This run uses the ASAP7 PDK with modified .lib files. The gates' delay, capacitance and power values were changed, so the results differ from those of the original ASAP7. The other PDK files (.lef, .gds, wire RC) are unchanged.

### src/rtl/mem_port_arbiter.sv
// Arbiter that shares one fixed-latency single-ported memory between instruction fetch and data.
// Optional round-robin tie breaking via MEMARB_RR_EN; default build gives data fixed priority.
module mem_port_arbiter #(
  parameter int unsigned LATENCY = 2
) (
  input  logic        clock,
  input  logic        clear,
  input  logic        if_req,
  input  logic [31:0] if_addr,
  output logic [31:0] if_rdata,
  output logic        if_ready,
  output logic        if_stall,
  input  logic        d_req,
  input  logic        d_we,
  input  logic [31:0] d_addr,
  input  logic [31:0] d_wdata,
  output logic [31:0] d_rdata,
  output logic        d_ready,
  output logic        d_stall,
  output logic [31:0] mem_addr,
  output logic [31:0] mem_wdata,
  output logic        mem_we,
  output logic        mem_re,
  input  logic [31:0] mem_rdata,
  output logic        busy,
  output logic [1:0]  dbg_state
);

  // Handshake: a requester holds req (and its address/data) high until it sees
  // a one-cycle ready pulse; a req still high after the pulse is a new request.

  typedef enum logic [1:0] {IDLE = 2'd0, ACCESS = 2'd1, DONE = 2'd2} state_t;

  localparam logic [7:0] CNT_INIT = 8'(LATENCY - 1);

  state_t      state_q, state_d;
  logic        owner_q, owner_d;   // 1 = data port, 0 = fetch port
  logic [31:0] addr_q, addr_d;
  logic [31:0] wdata_q, wdata_d;
  logic        we_q, we_d;
  logic [7:0]  cnt_q, cnt_d;
  logic [31:0] if_rdata_q, if_rdata_d;
  logic [31:0] d_rdata_q, d_rdata_d;
  logic        grant_d;
  logic        prio_d;

`ifdef MEMARB_RR_EN
  logic        last_q, last_d;     // last owner: 1 = data, 0 = fetch
  assign prio_d = ~last_q;
`else
  assign prio_d = 1'b1;
`endif

  assign grant_d = d_req & (~if_req | prio_d);

  always_ff @(posedge clock) begin
    if (!clear) begin
      state_q    <= IDLE;
      owner_q    <= 1'b0;
      addr_q     <= '0;
      wdata_q    <= '0;
      we_q       <= 1'b0;
      cnt_q      <= '0;
      if_rdata_q <= '0;
      d_rdata_q  <= '0;
`ifdef MEMARB_RR_EN
      last_q     <= 1'b0;
`endif
    end else begin
      state_q    <= state_d;
      owner_q    <= owner_d;
      addr_q     <= addr_d;
      wdata_q    <= wdata_d;
      we_q       <= we_d;
      cnt_q      <= cnt_d;
      if_rdata_q <= if_rdata_d;
      d_rdata_q  <= d_rdata_d;
`ifdef MEMARB_RR_EN
      last_q     <= last_d;
`endif
    end
  end

  always_comb begin
    state_d    = state_q;
    owner_d    = owner_q;
    addr_d     = addr_q;
    wdata_d    = wdata_q;
    we_d       = we_q;
    cnt_d      = cnt_q;
    if_rdata_d = if_rdata_q;
    d_rdata_d  = d_rdata_q;
`ifdef MEMARB_RR_EN
    last_d     = last_q;
`endif
    case (state_q)
      IDLE: begin
        if (if_req || d_req) begin
          owner_d = grant_d;
          addr_d  = grant_d ? d_addr : if_addr;
          wdata_d = grant_d ? d_wdata : 32'h0;
          we_d    = grant_d & d_we;
          cnt_d   = CNT_INIT;
          state_d = ACCESS;
`ifdef MEMARB_RR_EN
          last_d  = grant_d;
`endif
        end
      end
      ACCESS: begin
        if (cnt_q == 8'd0) begin
          if (!we_q) begin
            if (owner_q) d_rdata_d  = mem_rdata;
            else         if_rdata_d = mem_rdata;
          end
          state_d = DONE;
        end else begin
          cnt_d = cnt_q - 8'd1;
        end
      end
      DONE:    state_d = IDLE;
      default: state_d = IDLE;
    endcase
  end

  always_comb begin
    mem_addr  = '0;
    mem_wdata = '0;
    mem_we    = 1'b0;
    mem_re    = 1'b0;
    if (state_q == ACCESS) begin
      mem_addr  = addr_q;
      mem_wdata = wdata_q;
      mem_we    = we_q;
      mem_re    = ~we_q;
    end
    if_ready  = (state_q == DONE) & ~owner_q;
    d_ready   = (state_q == DONE) & owner_q;
    busy      = (state_q != IDLE);
    if_stall  = if_req & ~if_ready;
    d_stall   = d_req & ~d_ready;
    if_rdata  = if_rdata_q;
    d_rdata   = d_rdata_q;
    dbg_state = state_q;
  end

endmodule

### config.mk
export PLATFORM = asap7
export DESIGN_NAME = mem_port_arbiter
export DESIGN_NICKNAME = d
export VERILOG_FILES = /design/src/rtl/mem_port_arbiter.sv
export SDC_FILE = /design/constraint.sdc
export NUM_CORES = 1
export LEC_CHECK = 0
export ABC_CLOCK_PERIOD_IN_PS = 832
export BUFFER_PORTS_ARGS = -buffer_cell BUFx2_ASAP7_75t_R
export CORE_MARGIN = 1
export CORE_UTILIZATION = 30
export CORNER = TC
export DETAILED_ROUTE_END_ITERATION = 8
export GPL_TIMING_DRIVEN = 1
export PLACE_DENSITY = 0.56
export SLEW_MARGIN = 30
export SYNTH_ARGS = -nofsm -noshare
export SYNTH_HDL_FRONTEND = slang
export SYNTH_SLANG_ARGS = --single-unit
export TC_NLDM_LIB_FILES = /design/modified/asap7sc7p5t_AO_RVT_TT_nldm_211120.lib /design/modified/asap7sc7p5t_INVBUF_RVT_TT_nldm_220122.lib /design/modified/asap7sc7p5t_OA_RVT_TT_nldm_211120.lib /design/modified/asap7sc7p5t_SIMPLE_RVT_TT_nldm_211120.lib /design/modified/asap7sc7p5t_SEQ_RVT_TT_nldm_220123.lib
### constraint.sdc
# times in ps, capacitances in fF
create_clock -name clock -period 832 [get_ports clock]
set_clock_uncertainty 5 [all_clocks]
set_input_delay 208 -clock clock [delete_from_list [all_inputs] [get_ports clock]]
set_output_delay 208 -clock clock [all_outputs]
set_load 0.5 [all_outputs]
### asap7_excerpts/config.mk
# Some lines of asap7/config.mk
# The design's config.mk overrides what is set with ?=.
export DONT_USE_CELLS          = *x1p*_ASAP7* *xp*_ASAP7*
export DONT_USE_CELLS          += SDF* ICG*
export IO_PLACER_H             ?= M4
export IO_PLACER_V             ?= M5
export PLACE_DENSITY ?= 0.60
export MIN_ROUTING_LAYER       ?= M2
export MIN_CLK_ROUTING_LAYER   ?= M4
export MAX_ROUTING_LAYER       ?= M7
### asap7_excerpts/tech.lef
# Some lines of asap7/lef/asap7_tech_1x_201209.lef
LAYER M2
  TYPE ROUTING ;
  DIRECTION HORIZONTAL ;
  WIDTH 0.018 ;
  PITCH 0.045 0.036 ;
END M2
LAYER M3
  TYPE ROUTING ;
  DIRECTION VERTICAL ;
  PITCH 0.036 ;
  WIDTH 0.018 ;
END M3
LAYER M4
  TYPE ROUTING ;
  DIRECTION HORIZONTAL ;
  PITCH 0.048 ;
  WIDTH 0.024 ;
END M4
LAYER M5
  TYPE ROUTING ;
  DIRECTION VERTICAL ;
  PITCH 0.048 ;
  WIDTH 0.024 ;
END M5
LAYER M6
  TYPE ROUTING ;
  DIRECTION HORIZONTAL ;
  PITCH 0.064 ;
  WIDTH 0.032 ;
END M6
LAYER M7
  TYPE ROUTING ;
  DIRECTION VERTICAL ;
  PITCH 0.064 ;
  WIDTH 0.032 ;
  TYPE ROUTING ;
  DIRECTION VERTICAL ;
END M7
# Some lines of asap7/lef/asap7sc7p5t_28_R_1x_220121a.lef
SITE asap7sc7p5t
  CLASS CORE ;
  SIZE 0.054 BY 0.270 ;
END asap7sc7p5t
### asap7_excerpts/setRC.tcl
# Some lines of asap7/setRC.tcl
# kohm/um and fF/um, for estimates until the routed wires are extracted.
set_layer_rc -layer M2 -resistance 4.62311E-02 -capacitance 1.84542E-01
set_layer_rc -layer M3 -resistance 3.63251E-02 -capacitance 1.53955E-01
set_layer_rc -layer M4 -resistance 2.03083E-02 -capacitance 1.89434E-01
set_layer_rc -layer M5 -resistance 1.93005E-02 -capacitance 1.71593E-01
set_layer_rc -layer M6 -resistance 1.18619E-02 -capacitance 1.76146E-01
set_layer_rc -layer M7 -resistance 1.25311E-02 -capacitance 1.47030E-01
set_wire_rc -signal -resistance 3.23151E-02 -capacitance 1.73323E-01
set_wire_rc -clock -resistance 5.13971E-02 -capacitance 1.44549E-01
### asap7_excerpts/modified/cells.lib
/* modified .lib (not the original values) */
/* An excerpt, not the whole library; the values are the modified ones that the flow read. Cells:
   for some kinds of gate, the type with the most instances after synthesis of the first run. Some
   cells of the worst setup path after synthesis of the first run are included. Some of that path's
   arcs have their delay table, with only the index points near the path's slews and loads. The
   other tables are samples, cut to their first index points. Units and nominal conditions, the same
   in each file, are given once. Everything else is left out. */
/* /design/modified/asap7sc7p5t_AO_RVT_TT_nldm_211120.lib (modified) */
library (asap7sc7p5t_AO_RVT_TT_nldm_211120) {
  delay_model : table_lookup;
  capacitive_load_unit (1,ff);
  leakage_power_unit : "1pW";
  time_unit : "1ps";
  voltage_unit : "1V";
  input_threshold_pct_fall : 50;
  input_threshold_pct_rise : 50;
  nom_voltage : 0.7;
  output_threshold_pct_fall : 50;
  output_threshold_pct_rise : 50;
  slew_lower_threshold_pct_fall : 10;
  slew_lower_threshold_pct_rise : 10;
  slew_upper_threshold_pct_fall : 90;
  slew_upper_threshold_pct_rise : 90;
  lu_table_template (delay_template_7x7_x1) {
    variable_1 : input_net_transition;
    variable_2 : total_output_net_capacitance;
  }
  cell (AO32x1_ASAP7_75t_R) {
    area : 0.11664;
    leakage_power () {
      value : 80.8846;
    }
    pin (Y) {
      direction : output;
      function : "(A1 * A2 * A3) + (B1 * B2)";
      max_capacitance : 46.08;
      timing () {
        related_pin : "A1";
        timing_sense : positive_unate;
        timing_type : combinational;
        cell_rise (delay_template_7x7_x1) {
          index_1 ("5, 10");
          index_2 ("0.72, 1.44");
          values ( \
            "18.7728, 21.8864", \
            "19.8699, 23.029" \
          );
        }
      }
    }
    pin (A1) {
      direction : input;
      capacitance : 0.537567;
      rise_capacitance : 0.533407;
      fall_capacitance : 0.537567;
    }
    pin (A2) {
      direction : input;
      capacitance : 0.446053;
      rise_capacitance : 0.446053;
      fall_capacitance : 0.442105;
    }
    pin (A3) {
      direction : input;
      capacitance : 0.4979;
      rise_capacitance : 0.4979;
      fall_capacitance : 0.493325;
    }
    pin (B1) {
      direction : input;
      capacitance : 0.474065;
      rise_capacitance : 0.474065;
      fall_capacitance : 0.47405;
    }
    pin (B2) {
      direction : input;
      capacitance : 0.429212;
      rise_capacitance : 0.429212;
      fall_capacitance : 0.423157;
    }
  }
}
/* /design/modified/asap7sc7p5t_INVBUF_RVT_TT_nldm_220122.lib (modified) */
library (asap7sc7p5t_INVBUF_RVT_TT_nldm_211120) {
  lu_table_template (delay_template_7x7_x1) {
    variable_1 : input_net_transition;
    variable_2 : total_output_net_capacitance;
  }
  cell (BUFx2_ASAP7_75t_R) {
    area : 0.0729;
    leakage_power () {
      value : 106.412;
    }
    pin (Y) {
      direction : output;
      function : "A";
      max_capacitance : 92.16;
      timing () {
        related_pin : "A";
        timing_sense : positive_unate;
        timing_type : combinational;
        cell_rise (delay_template_7x7_x1) {
          index_1 ("20, 40");
          index_2 ("2.88, 5.76, 11.52");
          values ( \
            "31.3834, 38.7882, 52.9391", \
            "38.1792, 45.6612, 59.8726" \
          );
        }
      }
    }
    pin (A) {
      direction : input;
      capacitance : 0.528936;
      rise_capacitance : 0.528936;
      fall_capacitance : 0.528888;
    }
  }
  cell (INVx1_ASAP7_75t_R) {
    area : 0.04374;
    leakage_power () {
      value : 66.5064;
    }
    pin (Y) {
      direction : output;
      function : "!A";
      max_capacitance : 46.08;
      timing () {
        related_pin : "A";
        timing_sense : negative_unate;
        timing_type : combinational;
        cell_rise (delay_template_7x7_x1) {
          index_1 ("5, 10");
          index_2 ("1.44, 2.88, 5.76");
          values ( \
            "7.873, 12.4604, 21.5805", \
            "9.29272, 13.8503, 22.9904" \
          );
        }
      }
    }
    pin (A) {
      direction : input;
      capacitance : 0.632327;
      rise_capacitance : 0.632327;
      fall_capacitance : 0.63204;
    }
  }
}
/* /design/modified/asap7sc7p5t_OA_RVT_TT_nldm_211120.lib (modified) */
library (asap7sc7p5t_OA_RVT_TT_nldm_211120) {
  lu_table_template (delay_template_7x7_x1) {
    variable_1 : input_net_transition;
    variable_2 : total_output_net_capacitance;
  }
  power_lut_template (power_template_7x7_x1) {
    variable_1 : input_transition_time;
    variable_2 : total_output_net_capacitance;
  }
  cell (OA211x2_ASAP7_75t_R) {
    area : 0.11664;
    leakage_power () {
      value : 136.264;
    }
    pin (Y) {
      direction : output;
      function : "(A1 * B * C) + (A2 * B * C)";
      max_capacitance : 92.16;
      timing () {
        related_pin : "A1";
        timing_sense : positive_unate;
        timing_type : combinational;
        cell_rise (delay_template_7x7_x1) {
          index_1 ("5, 10");
          index_2 ("1.44, 2.88, 5.76");
          values ( \
            "32.822, 38.0454, 46.7665", \
            "34.5799, 39.81, 48.5207" \
          );
        }
      }
      internal_power () {
        related_pin : "C";
        when : "(!A1 * A2 * B)";
        rise_power (power_template_7x7_x1) {
          index_1 ("5, 10");
          index_2 ("1.44, 2.88");
          values ( \
            "0.167855, 0.173368", \
            "0.166097, 0.171735" \
          );
        }
      }
    }
    pin (A1) {
      direction : input;
      capacitance : 0.624758;
      rise_capacitance : 0.618397;
      fall_capacitance : 0.624758;
    }
    pin (A2) {
      direction : input;
      capacitance : 0.661642;
      rise_capacitance : 0.661313;
      fall_capacitance : 0.661642;
    }
    pin (B) {
      direction : input;
      capacitance : 0.504079;
      rise_capacitance : 0.504079;
      fall_capacitance : 0.496063;
    }
    pin (C) {
      direction : input;
      capacitance : 0.517701;
      rise_capacitance : 0.517701;
      fall_capacitance : 0.506696;
    }
  }
}
/* /design/modified/asap7sc7p5t_SIMPLE_RVT_TT_nldm_211120.lib (modified) */
library (asap7sc7p5t_SIMPLE_RVT_TT_nldm_211120) {
  lu_table_template (delay_template_7x7_x1) {
    variable_1 : input_net_transition;
    variable_2 : total_output_net_capacitance;
  }
  power_lut_template (power_template_7x7_x1) {
    variable_1 : input_transition_time;
    variable_2 : total_output_net_capacitance;
  }
  cell (AND2x2_ASAP7_75t_R) {
    area : 0.08748;
    leakage_power () {
      value : 167.76;
    }
    pin (Y) {
      direction : output;
      function : "(A * B)";
      max_capacitance : 92.16;
      timing () {
        related_pin : "A";
        timing_sense : positive_unate;
        timing_type : combinational;
        cell_rise (delay_template_7x7_x1) {
          index_1 ("5, 10, 20");
          index_2 ("1.44, 2.88");
          values ( \
            "19.2292, 22.775", \
            "20.4278, 23.963", \
            "22.7123, 26.2414" \
          );
        }
      }
    }
    pin (A) {
      direction : input;
      capacitance : 0.44466;
      rise_capacitance : 0.44466;
      fall_capacitance : 0.432495;
    }
    pin (B) {
      direction : input;
      capacitance : 0.484216;
      rise_capacitance : 0.483943;
      fall_capacitance : 0.484216;
    }
  }
  cell (NAND2x1_ASAP7_75t_R) {
    area : 0.08748;
    leakage_power () {
      value : 116.781;
    }
    pin (Y) {
      direction : output;
      function : "(!A) + (!B)";
      max_capacitance : 46.08;
      timing () {
        related_pin : "A";
        timing_sense : negative_unate;
        timing_type : combinational;
        cell_rise (delay_template_7x7_x1) {
          index_1 ("5, 10");
          index_2 ("0.72, 1.44");
          values ( \
            "8.40545, 10.8065", \
            "9.79493, 12.2747" \
          );
        }
      }
    }
    pin (A) {
      direction : input;
      capacitance : 1.20802;
      rise_capacitance : 1.20802;
      fall_capacitance : 1.16384;
    }
    pin (B) {
      direction : input;
      capacitance : 1.2082;
      rise_capacitance : 1.20639;
      fall_capacitance : 1.2082;
    }
  }
  cell (NOR2x1_ASAP7_75t_R) {
    area : 0.08748;
    leakage_power () {
      value : 84.5247;
    }
    pin (Y) {
      direction : output;
      function : "(!A * !B)";
      max_capacitance : 46.08;
      timing () {
        related_pin : "A";
        timing_sense : negative_unate;
        timing_type : combinational;
        cell_fall (delay_template_7x7_x1) {
          index_1 ("10, 20, 40, 80");
          index_2 ("0.72, 1.44");
          values ( \
            "13.9376, 17.2226", \
            "18.1691, 21.8476", \
            "24.0852, 29.2466", \
            "32.5669, 39.1133" \
          );
        }
      }
    }
    pin (A) {
      direction : input;
      capacitance : 0.991346;
      rise_capacitance : 0.954106;
      fall_capacitance : 0.991346;
    }
    pin (B) {
      direction : input;
      capacitance : 1.00701;
      rise_capacitance : 1.00701;
      fall_capacitance : 1.00456;
    }
  }
  cell (OR4x1_ASAP7_75t_R) {
    area : 0.10206;
    leakage_power () {
      value : 128.799;
    }
    pin (Y) {
      direction : output;
      function : "(A) + (B) + (C) + (D)";
      max_capacitance : 46.08;
      timing () {
        related_pin : "A";
        timing_sense : positive_unate;
        timing_type : combinational;
        cell_rise (delay_template_7x7_x1) {
          index_1 ("5, 10");
          index_2 ("0.72, 1.44, 2.88");
          values ( \
            "14.3063, 17.5559, 23.7283", \
            "16.1029, 19.3372, 25.5153" \
          );
        }
      }
      internal_power () {
        related_pin : "D";
        rise_power (power_template_7x7_x1) {
          index_1 ("5, 10");
          index_2 ("0.72, 1.44");
          values ( \
            "0.0654127, 0.068104", \
            "0.0633219, 0.0658847" \
          );
        }
      }
    }
    pin (A) {
      direction : input;
      capacitance : 0.584252;
      rise_capacitance : 0.584252;
      fall_capacitance : 0.580648;
    }
    pin (B) {
      direction : input;
      capacitance : 0.540818;
      rise_capacitance : 0.530253;
      fall_capacitance : 0.540818;
    }
    pin (C) {
      direction : input;
      capacitance : 0.536821;
      rise_capacitance : 0.526288;
      fall_capacitance : 0.536821;
    }
    pin (D) {
      direction : input;
      capacitance : 0.555887;
      rise_capacitance : 0.543696;
      fall_capacitance : 0.555887;
    }
  }
  cell (XNOR2x2_ASAP7_75t_R) {
    area : 0.16038;
    leakage_power () {
      value : 326.421;
    }
    pin (Y) {
      direction : output;
      function : "(A * B) + (!A * !B)";
      max_capacitance : 92.16;
      timing () {
        related_pin : "A";
        timing_sense : positive_unate;
        timing_type : combinational;
        when : "B";
        cell_rise (delay_template_7x7_x1) {
          index_1 ("5, 10, 20");
          index_2 ("1.44, 2.88, 5.76");
          values ( \
            "21.6738, 25.3315, 31.6131", \
            "22.8165, 26.4738, 32.7566", \
            "25.0416, 28.6868, 34.9462" \
          );
        }
      }
    }
    pin (A) {
      direction : input;
      capacitance : 0.982382;
      rise_capacitance : 0.978077;
      fall_capacitance : 0.982382;
    }
    pin (B) {
      direction : input;
      capacitance : 0.949751;
      rise_capacitance : 0.949751;
      fall_capacitance : 0.844128;
    }
  }
}
/* /design/modified/asap7sc7p5t_SEQ_RVT_TT_nldm_220123.lib (modified) */
library (asap7sc7p5t_SEQ_RVT_TT_nldm_220123) {
  lu_table_template (delay_template_7x7) {
    variable_1 : input_net_transition;
    variable_2 : total_output_net_capacitance;
  }
  power_lut_template (passive_power_template_7x1) {
    variable_1 : input_transition_time;
  }
  cell (DFFHQNx1_ASAP7_75t_R) {
    area : 0.2916;
    leakage_power () {
      value : 300.955;
    }
    pin (QN) {
      direction : output;
      function : "IQN";
      max_capacitance : 46.08;
      timing () {
        related_pin : "CLK";
        timing_sense : non_unate;
        timing_type : rising_edge;
        cell_rise (delay_template_7x7) {
          index_1 ("5, 10, 20");
          index_2 ("0.72, 1.44, 2.88");
          values ( \
            "59.5447, 65.7333, 75.8125", \
            "61.7364, 67.9319, 78.0133", \
            "65.8744, 72.0717, 82.152" \
          );
        }
      }
    }
    pin (CLK) {
      direction : input;
      capacitance : 0.598167;
      rise_capacitance : 0.597828;
      fall_capacitance : 0.598167;
      internal_power () {
        when : "(!D * !QN)";
        fall_power (passive_power_template_7x1) {
          index_1 ("5, 10");
          values ( \
            "0.545145, 0.541885" \
          );
        }
      }
    }
    pin (D) {
      direction : input;
      capacitance : 0.704116;
      rise_capacitance : 0.704116;
      fall_capacitance : 0.70019;
    }
    ff (IQN,IQNN) {
      clocked_on : "CLK";
      next_state : "!D";
    }
  }
}
(results with the modified .lib)
[Use of the excerpt's cells after synthesis of the first run]
Cells by type
  DFFHQNx1: count 140, total area 40.824 µm²
  INVx1: count 112, total area 4.899 µm²
  OA211x2: count 100, total area 11.664 µm²
  AND2x2: count 71, total area 6.211 µm²
  OR4x1: count 64, total area 6.532 µm²
  BUFx2: count 60, total area 4.374 µm²
  NAND2x1: count 34, total area 2.974 µm²
  NOR2x1: count 34, total area 2.974 µm²
  AO32x1: count 33, total area 3.849 µm²
  XNOR2x2: count 2, total area 0.321 µm²
  other types (18): count 120, total area 11.999 µm²
  all cells: count 770, total area 96.622 µm²

[Slew, load and delay along the worst setup path after synthesis of the first run]
Ideal clock, no wire load.
Start of the path
  kind: input port to output port
  arrival at the input port: 208.0 ps
Arc by arc
  INVx1: timing arc A->Y, edge in and out fall->rise, input slew 0.0 ps, fanout 6, load capacitance 3.37 fF, cell delay 12.6 ps
  BUFx2: timing arc A->Y, edge in and out rise->rise, input slew 25.3 ps, fanout 10, load capacitance 6.31 fF, cell delay 41.9 ps
  NOR2x1: timing arc A->Y, edge in and out rise->fall, input slew 38.7 ps, fanout 1, load capacitance 0.50 fF, cell delay 22.1 ps
End of the path
  arrival: 284.7 ps
  required time: 619.0 ps
  slack: 334.3 ps

(results with the modified .lib)
==> metrics.md, run 1 <==
| Metric | Value |
|---|---|
| Residual DRC | 0 |
| Area leader, netlist | DFFHQNx1 |
| Starting DRT DRC Count | 176 |
| CTS Buffer Depth | 2 |
| Post-CTS Setup Repair Bufs | 0 |
| GPL Wtd Cong | 0.566 |
| Synth Flop Type | DFFHQNx1 |
| Worst Tran Pin Value | roughly 200 ps |
| Post-synthesis cell count | slightly below 800 |
| # port buffers | approximately 270 |
| Critical path class | register to output pin |
| RSZ-0062 raised after global routing | false |
| Vias in the first global route | 7,320 |
| Setup TNS | 0 ps |
| Post-synthesis sequential area ratio | 42.3% |
| Maximum capacitance violations | 0 |
| Core Box Area | between 300 and 400 sq um |
| Status | finished, final reports clean |
| Synth unique cells | 28 |
| Hold buffers post-CTS | 0 |
| Remaining global-route overflow | 0 |
| Starting density of the core | 30.3% |
| Most common cell in the netlist | DFFHQNx1 |
| Routed length on M4 | 362 microns |
| CTS root buffer | BUFx4 |
| GRT Total Usage | between 7 and 8% |
| P per Cell Area | 7100 nW/um^2 |
| Avg Vias per Cell | 6.94 |
| Antenna Nets Post-Route | 0 |
| DIE HEIGHT | 19.9 microns |
| FMAX | 1390 MHz |
| Syn_area_per_cell | 0.125 sq um |
| HPWL after DPL | 1850 microns |
| Final period util | 86.4% |
| Peak supply drop | 2410 uV |
| Final wirelength | 2660 microns |
| Synth area leaders | DFFHQNx1, OA211x2, OR4x1, AND2x2, INVx1 |
| Relative slew slack | 36.1% |
| Hold WC Path Type | register to register |
| WP data required | 619 ps |
| M2 Wirelength | roughly 1100 microns |
| Synth Cell Area | around 97 sq um |
| First drt pass iteration count | 4 |
| Synth cell count leaders | DFFHQNx1, INVx1, OA211x2 |
| Pins Over Slew Limit | 0 |
| Drt wl/cell | approximately 2.3 microns |
| Element type at the critical path start | register |
| Clock latency on the worst-skew pair | around 110 ps |
| Via count | a little under 8,000 |
| Layout area overhead | 24.5% |
| FF+latch count, synth | 140 |
| Pleak | 116 nW |
| Final nets | 1,128 |
| First-pass GRT wire length | 3950 microns |
| Die area | 398 sq um |
| # setup viols final | 0 |
| CP Capture Type | output pin |
| M3 Wirelength | around 1100 microns |
| TritonCTS clock tree | done |
| CTS Buf Count | 17 |
| Sink Count | 140 |
| Fill count | 1,593 |
| Final Util | 37.8% |
| IO Count | 270 |
| Post_cts resized | 0 |
| Share of flip-flops with an asynchronous set or reset | 0% |
| Row count | 66 |
| H-tree depth | 4 |
| Minimum clock period | 719 ps |
| Inserted Diodes | 0 |
| CP Data Arrival Time | 506 ps |
| Largest net degree at the start of global routing | 71 |
| Yosys top cell area share | 42.3% |
| Chip width | 19.9 microns |
| Final Hold Viols | 0 |
| Yosys Warn Count | 1 |
| Share of cells above drive strength 1 | between 40 and 50% |
| CP Max Fanout | 37 |
| Clock-pin slew on the worst setup and hold paths | 21 ps |
| Syn nets | roughly 900 |
-- placed cells by master, fill, tap and decap left out, types with 3 or more instances in the layout --
cell type	n
AND2x2	71
AND3x1	42
AND4x1	5
AO21x1	33
AO32x1	33
BUFx10	17
BUFx2	268
BUFx3	10
BUFx6f	4
DFFHQNx1	140
INVx1	112
INVx3	5
INVx4	3
NAND2x1	34
NOR2x1	34
OA211x2	100
OA21x2	5
OR3x1	3
OR4x1	64
-- flip-flops by register name, summed over array words and instances (netlist names) --
| name | count |
|---|---|
| wdata_q | 32 |
| dbg_state | 2 |
| d_rdata | 32 |
| owner_q | 1 |
| addr_q | 32 |
| if_rdata | 32 |
| we_q | 1 |
| cnt_q | 8 |
-- cells by family after synthesis --
| family | Yosys count | synth area share [%] |
|---|---|---|
| compound gates | 177 | 20.4 |
| flops | 140 | 42.3 |
| simple gates | 259 | 24.7 |
| xor+xnor | 2 | 0.332 |
| buf+inv | 192 | 12.3 |
-- stage by stage --
step                std cells  hold WS (ps)  power (mW)  cell area, sq um  setup slack (ps)
floorplan                 770          67.3       0.604              96.6               334
finish                   1139          73.0       0.855               120               113
global route             1139          76.7       0.886               120              82.9
detailed placement       1106          72.5       0.633               115               207
CTS                      1137          72.7       0.838               120               109
global placement         1102          73.8       0.631               114               208
-- worst max-delay path: stages (launching register included) --
cell      delay [ps]
DFFHQNx1          90
INVx1             79
NAND2x1           49
BUFx3             79
NOR2x1            36
BUFx2             36
-- report_power, final --
group	internal (mW)	total (mW)	switching [mW]	leakage, nW
Combinational	0.156	0.349	0.193	69.7
Clock	0.112	0.210	0.0976	5.87
Sequential	0.268	0.296	0.0275	40.9
-- routing by layer --
layer | GRT usage, % | up-vias | share of wire (%)
M1 | - | 3120 | -
M7 | 0 | - | 0
M6 | 0 | 0 | 0
M2 | 17.6 | 4092 | 40
M3 | 13.5 | 549 | 41
M4 | 5.22 | 143 | 14
M5 | 3.14 | 0 | 5.7
-- area by class of cell --
cell class,count,area (sq um),area share (%)
inverter,113,4.96,4.12
tap,132,3.85,3.20
sequential,140,40.8,33.9
clock inverter,12,1.06,0.885
clock buffer,19,3.66,3.04
multi-input combinational,438,43.9,36.5
timing repair buffer,285,22.0,18.3
-- path summary, 6_finish.rpt --
path	slack, ps	depth (start not counted)	from	endpoint
setup / recovery	113	5	dbg_state[0]	mem_addr[21]
hold / removal	73	2	cnt_q[7]	cnt_q[7]
setup reg to reg	285	6	dbg_state[1]	cnt_q[5]
hold reg to reg	73	2	cnt_q[7]	cnt_q[7]
Power figures use the tool's default switching activity.
==> inputs of run 2 (changes only) <==
--- a/config.mk
+++ b/config.mk
@@ -8,4 +8,5 @@
 export ABC_CLOCK_PERIOD_IN_PS = 832
 export BUFFER_PORTS_ARGS = -buffer_cell BUFx2_ASAP7_75t_R
+export CAP_MARGIN = 40
 export CORE_MARGIN = 1
 export CORE_UTILIZATION = 30
--- a/constraint.sdc
+++ b/constraint.sdc
@@ -4,3 +4,3 @@
 set_input_delay 208 -clock clock [delete_from_list [all_inputs] [get_ports clock]]
 set_output_delay 208 -clock clock [all_outputs]
-set_load 0.5 [all_outputs]
+set_load 1 [all_outputs]
(results with the modified .lib)
==> run 2 against run 1 <==
Hold slack better by 0.52 ps; global-route usage up 0.12 points; largest power group unchanged; clock power up 3%; sequential power about the same; die area unchanged; first-iteration DRC count down 15%; design area up 0.51%; setup slack worse by 5.4 ps; cell count up 0.26%; register-to-register slack worse by 32 ps; power up 3.0%; non-clock buffer count up 3.
==> metrics.md, run 2 (synthesis gave the netlist of run 1 again) <==
| Metric | Value |
|---|---|
| Element type at the critical path start | register (unchanged) |
| Share of cells above drive strength 1 | 49.7% (was 49.6%) |
| TritonCTS clock tree | done (unchanged) |
| Hold buffers post-CTS | 0 (unchanged) |
| First-pass GRT wire length | 3980 microns (was 3950 microns) |
| P per Cell Area | 7280 nW/um^2 (was 7100 nW/um^2) |
| Worst Tran Pin Value | 199 ps (was 205 ps) |
| Critical path class | register to output pin (unchanged) |
| Sink Count | 140 (unchanged) |
| Hold WC Path Type | register to register (unchanged) |
| Post_cts resized | 0 (unchanged) |
| Die area | 398 sq um (unchanged) |
| RSZ-0062 raised after global routing | false (unchanged) |
| CTS root buffer | BUFx4 (unchanged) |
| Pre-CTS setup slack | 210 ps (was 207 ps) |
| Final nets | 1,131 (was 1,128) |
| WP data required | 619 ps (about the same) |
| GPL Wtd Cong | 0.565 (was 0.566) |
| Remaining global-route overflow | 0 (unchanged) |
| Pleak | 117 nW (was 116 nW) |
| Final Hold Viols | 0 (unchanged) |
| Hold Startpoint | cnt_q[7] (unchanged) |
| Leading cell type in the layout, fill and taps excluded | BUFx2 (unchanged) |
| GRT Total Usage | 8.06% (was 7.94%) |
| Setup WS post-layout | 108 ps (was 113 ps) |
| Pins Over Slew Limit | 0 (unchanged) |
| RR Startpoint | dbg_state[1] (unchanged) |
| Drt wl/cell | 2.36 microns (was 2.33 microns) |
| Inserted Diodes | 0 (unchanged) |
| Hold_ws | 73.5 ps (was 73.0 ps) |
| Placed inst area | 114 sq um (was 115 sq um) |
| DIE HEIGHT | 19.9 microns (unchanged) |
| Largest net degree at the start of global routing | 76 (was 71) |
| Peak supply drop | 2010 uV (was 2410 uV) |
| # setup viols final | 0 (unchanged) |
| Core Box Area | 319 sq um (unchanged) |
| IO Count | 270 (unchanged) |
| Starting density of the core | 30.3% (unchanged) |
| CP Data Arrival Time | 511 ps (was 506 ps) |
| Antenna Nets Post-Route | 0 (unchanged) |
| Via count | 7,950 (was 7,904) |
| H-tree depth | 4 (unchanged) |
| GRT busiest layer | M2 (unchanged) |
| FF-to-FF End | cnt_q[5] (unchanged) |
| FMAX | 1380 MHz (was 1390 MHz) |
| Maximum capacitance violations | 0 (unchanged) |
| M4 global-route usage | 5.27% (was 5.22%) |
| Vias in the first global route | 7,370 (was 7,320) |
| Minimum clock period | 724 ps (was 719 ps) |
| CP Cell Sequence | INVx1 -> NAND2x1 -> BUFx3 -> NOR2x1 -> BUFx2 (unchanged) |
| Starting DRT DRC Count | 149 (was 176) |
| Slowest-stage cell, CP | DFFHQNx1 (unchanged) |
| Final wirelength | 2700 microns (was 2660 microns) |
| CP Max Fanout | 37 (unchanged) |
| Row count | 66 (unchanged) |
| Fill count | 1,638 (was 1,593) |
| WHS Endpoint | cnt_q[7] (unchanged) |
| Setup TNS | 0 ps (unchanged) |
| CTS Buf Count | 17 (unchanged) |
| Relative slew slack | 37.7% (was 36.1%) |
| CTS Buffer Depth | 2 (unchanged) |
| Worst path max stage delay | 89 ps (was 90 ps) |
| First drt pass iteration count | 4 (unchanged) |
| Residual DRC | 0 (unchanged) |
| Worst R2R Setup Slack | 253 ps (was 285 ps) |
| Layout area overhead | 25.2% (was 24.5%) |
| M3 Use GR | 13.6% (was 13.5%) |
| Clock-pin slew on the worst setup and hold paths | 20 ps (was 21 ps) |
| Chip width | 19.9 microns (unchanged) |
| Hold depth | 2 (unchanged) |
| # port buffers | 269 (unchanged) |
| Final Util | 38.0% (was 37.8%) |
| Final instance area | 121 sq um (was 120 sq um) |
| Highest-count cells in the layout ignoring fill and taps | BUFx2, DFFHQNx1, INVx1 (unchanged) |
| Reg2Reg Depth | 6 (unchanged) |
| Clock latency on the worst-skew pair | 107 ps (was 106 ps) |
| Avg Vias per Cell | 6.96 (was 6.94) |
| M2 Usage GRT | 18.1% (was 17.6%) |
| HPWL after DPL | 1870 microns (was 1850 microns) |
| Final period util | 87.0% (was 86.4%) |
| Status | finished, final reports clean (unchanged) |
| Post-CTS Setup Repair Bufs | 0 (unchanged) |
| CP Capture Type | output pin (unchanged) |
## run 2: cell types whose count changed in the layout (fill, tap and decap cells not counted), moves of 2 or more
cell / previous run / this run
BUFx10: 17 / 19
BUFx16f: 2 / 4
INVx4: 3 / 1
BUFx3: 10 / 14
INVx6: 2 / 0
## run 2: worst max path at each step
stage | endpoint | depth (start not counted) | startpoint | slack (ps)
final | mem_addr[25] | 5 | dbg_state[0] | 108
after global routing | mem_addr[25] | 5 | dbg_state[0] | 81
after CTS | mem_addr[26] | 5 | dbg_state[0] | 109
after detailed placement | d_stall | 4 | d_req | 210
after global placement | d_stall | 4 | d_req | 209
after floorplan | d_stall | 3 | d_req | 331
## run 2: layer usage
metal	vias to the layer above	wire length (microns)
M7	-	0
M6	0	0
M5	2	155
M4	143	360
M3	494	1100
M2	4185	1080
M1	3126	-
## run 2: power by group
group | switching, mW | leakage [nW] | total (mW) | internal (mW)
sequential | 0.0275 | 40.9 | 0.296 | 0.269
clock | 0.0919 | 5.78 | 0.217 | 0.125
combinational | 0.201 | 70.4 | 0.367 | 0.166
total | 0.321 | 117 | 0.880 | 0.559
## run 2: per-stage QoR
stage | cells | power, mW
final | 1142 | 0.880
after global routing | 1142 | 0.911
after CTS | 1136 | 0.852
after detailed placement | 1105 | 0.639
after global placement | 1103 | 0.638
after floorplan | 770 | 0.611
## run 2: critical path: cells and delay by family (launching register included)
family                 cells  cell delay [ps]
AND/OR/NAND/NOR            2               86
flip-flops                 1               89
buffers and inverters      3              200
## run 2: area by class of cell
cell class / count / area [sq um] / area share [%]
flip-flops and latches: 140 / 40.8 / 33.8
clock buffers: 23 / 4.24 / 3.51
repair buffers: 288 / 22.5 / 18.6
well taps: 132 / 3.85 / 3.18
clock inverters: 8 / 0.627 / 0.518
multi-input cells: 438 / 43.9 / 36.3
inverters: 113 / 4.96 / 4.10
==> inputs of run 3 (changes only) <==
Settings changed: ABC_AREA from default to 1, PLACE_DENSITY 0.56 to 0.54.
(results with the modified .lib)
==> run 3 against run 2 <==
Setup slack better by 44 ps; global-route usage is 1.2 points lower; critical path type unchanged; synthesized cell count is 27% higher; via count is 8.5% higher; largest power group unchanged; sequential cell count stayed put; maximum frequency is 6.5% higher; sequential share of layout area is 6.7 points lower.
==> metrics.md, run 3 <==
| Metric | Value |
|---|---|
| Layout area overhead | 16.8% (was 25.2%) |
| Pleak | 135 nW (was 117 nW) |
| Syn nets | 1,108 (was 903) |
| RSZ-0062 raised after global routing | false (unchanged) |
| Chip width | 22.8 microns (was 19.9 microns) |
| Final period util | 81.7% (was 87.0%) |
| Leading cell type in the layout, fill and taps excluded | BUFx2 (unchanged) |
| First drt pass iteration count | 4 (unchanged) |
| Post-synthesis sequential area ratio | 31.5% (was 42.3%) |
| Core Box Area | 426 sq um (was 319 sq um) |
| Largest net degree at the start of global routing | 65 (was 76) |
| TritonCTS clock tree | done (unchanged) |
| Final wirelength | 2920 microns (was 2700 microns) |
| Row count | 76 (was 66) |
| Adder-Cell Fraction of Synth Area | 0% (unchanged) |
| Pins Over Slew Limit | 0 (unchanged) |
| Avg Vias per Cell | 6.33 (was 6.96) |
| # setup viols final | 0 (unchanged) |
| # port buffers | 269 (unchanged) |
| Synth area leaders | DFFHQNx1, AO31x2, AOI21x1, NAND3x1, INVx1 (was DFFHQNx1, OA211x2, OR4x1, AND2x2, INVx1) |
| Residual DRC | 0 (unchanged) |
| Die area | 519 sq um (was 398 sq um) |
| First-pass GRT wire length | 4450 microns (was 3980 microns) |
| FMAX | 1470 MHz (was 1380 MHz) |
| DIE HEIGHT | 22.8 microns (was 19.9 microns) |
| Hold WC Path Type | register to register (unchanged) |
| XOR/XNOR Fraction of Synth Area | 0% (was 0.332%) |
| Setup WS post-layout | 152 ps (was 108 ps) |
| FF+latch count, synth | 140 (unchanged) |
| CTS Buffer Depth | 2 (unchanged) |
| Synth Cell Area | 130 sq um (was 96.6 sq um) |
| Final Hold Viols | 0 (unchanged) |
| Highest-count cells in the layout ignoring fill and taps | BUFx2, INVx1, DFFHQNx1 (was BUFx2, DFFHQNx1, INVx1) |
| Element type at the critical path start | register (unchanged) |
| CTS Buf Count | 17 (unchanged) |
| Final nets | 1,330 (was 1,131) |
| Syn_area_per_cell | 0.133 sq um (was 0.125 sq um) |
| Minimum clock period | 680 ps (was 724 ps) |
| Worst Tran Pin Value | 319 ps (was 199 ps) |
| Area leader, netlist | DFFHQNx1 (unchanged) |
| Most common cell in the netlist | INVx1 (was DFFHQNx1) |
| Share of cells above drive strength 1 | 39.6% (was 49.7%) |
| Crit path capture | mem_wdata[25] (was mem_addr[25]) |
| Reg2Reg Depth | 9 (was 6) |
| GPL Wtd Cong | 0.548 (was 0.565) |
| Share of flip-flops with an asynchronous set or reset | 0% (unchanged) |
| Pre-CTS setup slack | 236 ps (was 210 ps) |
| Antenna Nets Post-Route | 0 (unchanged) |
| Starting DRT DRC Count | 175 (was 149) |
| Largest family of logic cells by synthesized area | compound AO/OA/AOI/OAI gates (was simple AND/OR/NAND/NOR gates) |
| Hold_ws | 74.0 ps (was 73.5 ps) |
| RR Startpoint | dbg_state[0] (was dbg_state[1]) |
| IO Count | 270 (unchanged) |
| Via count | 8,624 (was 7,950) |
| Synth cell count leaders | INVx1, DFFHQNx1, AOI21x1 (was DFFHQNx1, INVx1, OA211x2) |
| Maximum capacitance violations | 0 (unchanged) |
| Post-synthesis cell count | 975 (was 770) |
| CP Max Fanout | 36 (was 37) |
| Starting density of the core | 30.4% (was 30.3%) |
| Synth unique cells | 27 (was 28) |
| Status | finished, final reports clean (unchanged) |
| Simple-gate share of the synthesized area | 20.4% (was 24.7%) |
| Yosys top cell area share | 31.5% (was 42.3%) |
| Remaining global-route overflow | 0 (unchanged) |
| Yosys Warn Count | 1 (unchanged) |
| P per Cell Area | 5230 nW/um^2 (was 7280 nW/um^2) |
| Worst Setup SP | dbg_state[0] (unchanged) |
| Sink Count | 140 (unchanged) |
| Critical path class | register to output pin (unchanged) |
| Post_cts resized | 0 (unchanged) |
| Compound-Gate Fraction of Synth Area | 30.7% (was 20.4%) |
| WP data required | 619 ps (about the same) |
| FF-to-FF End | d_rdata[21] (was cnt_q[5]) |
| Clock-pin slew on the worst setup and hold paths | 22 ps (was 20 ps) |
| Inserted Diodes | 0 (unchanged) |
| Clock latency on the worst-skew pair | 113 ps (was 107 ps) |
| Post-CTS Setup Repair Bufs | 0 (unchanged) |
| CP Data Arrival Time | 467 ps (was 511 ps) |
| Vias in the first global route | 8,341 (was 7,370) |
| Drt wl/cell | 2.14 microns (was 2.36 microns) |
| Hold buffers post-CTS | 0 (unchanged) |
| Worst R2R Setup Slack | 364 ps (was 253 ps) |
| Peak supply drop | 2950 uV (was 2010 uV) |
| Relative slew slack | 0.169% (was 37.7%) |
| CP Capture Type | output pin (unchanged) |
| H-tree depth | 4 (unchanged) |
| CTS root buffer | BUFx4 (unchanged) |
| Synth Flop Type | DFFHQNx1 (unchanged) |
| GRT Total Usage | 6.89% (was 8.06%) |
| Setup TNS | 0 ps (unchanged) |
| HPWL after DPL | 2060 microns (was 1870 microns) |
-- run 3: cell count changes after synthesis, sizes merged, moves of 42 or more --
cell	delta
AOI21	+115
INV	+118
OA211	-100
AO31	+67
NAND2	+57
OR4	-64
AND3	-42
NAND3	+67
-- run 3: critical path: stages, from the launching register on --
cell and delay (ps):
DFFHQNx1 66, BUFx3 68, INVx3 27, NAND2x2 30, INVx2 68, NAND2x1 29
INVx1 10, BUFx2 24
-- run 3: worst min path at each step --
stage / startpoint / to / slack [ps] / cells after the start
after floorplan: d_rdata[10] / d_rdata[10] / 72 / 2
after global placement: if_rdata[27] / if_rdata[27] / 75 / 2
after detailed placement: d_rdata[2] / d_rdata[2] / 74 / 2
after CTS: d_rdata[7] / d_rdata[7] / 74 / 2
after global routing: if_rdata[31] / if_rdata[31] / 76 / 2
final: d_rdata[31] / d_rdata[31] / 74 / 2
-- run 3: cell type report --
type,instances,area [sq um]
multi-input combinational,521,66.2
tap,152,4.43
inverter,231,10.5
clock buffer,20,3.98
fill,2055,274
clock inverter,12,1.82
sequential,140,40.9
timing repair buffer,286,23.4
-- run 3: power breakdown --
part,internal [mW],switching [mW]
Combinational,0.104,0.207
Sequential,0.230,0.0226
Clock,0.123,0.104
-- run 3: kinds of logic after synthesis --
group	after synthesis
buffers and inverters	314
AND/OR/NAND/NOR	238
AO/OA/AOI/OAI	283
flip-flops	140
-- run 3: metal layers --
| layer | part of all wire (%) | global-route usage, % | wire (microns) |
|---|---|---|---|
| M3 | 43 | 12.4 | 1270 |
| M2 | 41 | 14.9 | 1190 |
| M7 | 0 | 0 | 0 |
| M5 | 4.0 | 2.05 | 116 |
| M6 | 0 | 0 | 0 |
| M4 | 12 | 4.75 | 351 |
-- run 3: per-stage QoR --
stage	util [%]	area, sq um	cells	power [mW]
after floorplan	-	130	975	0.584
after CTS	35.2	150	1358	0.789
final	35.5	151	1362	0.791
after global placement	33.5	143	1321	0.552
after global routing	35.5	151	1362	0.822
after detailed placement	33.9	144	1326	0.566
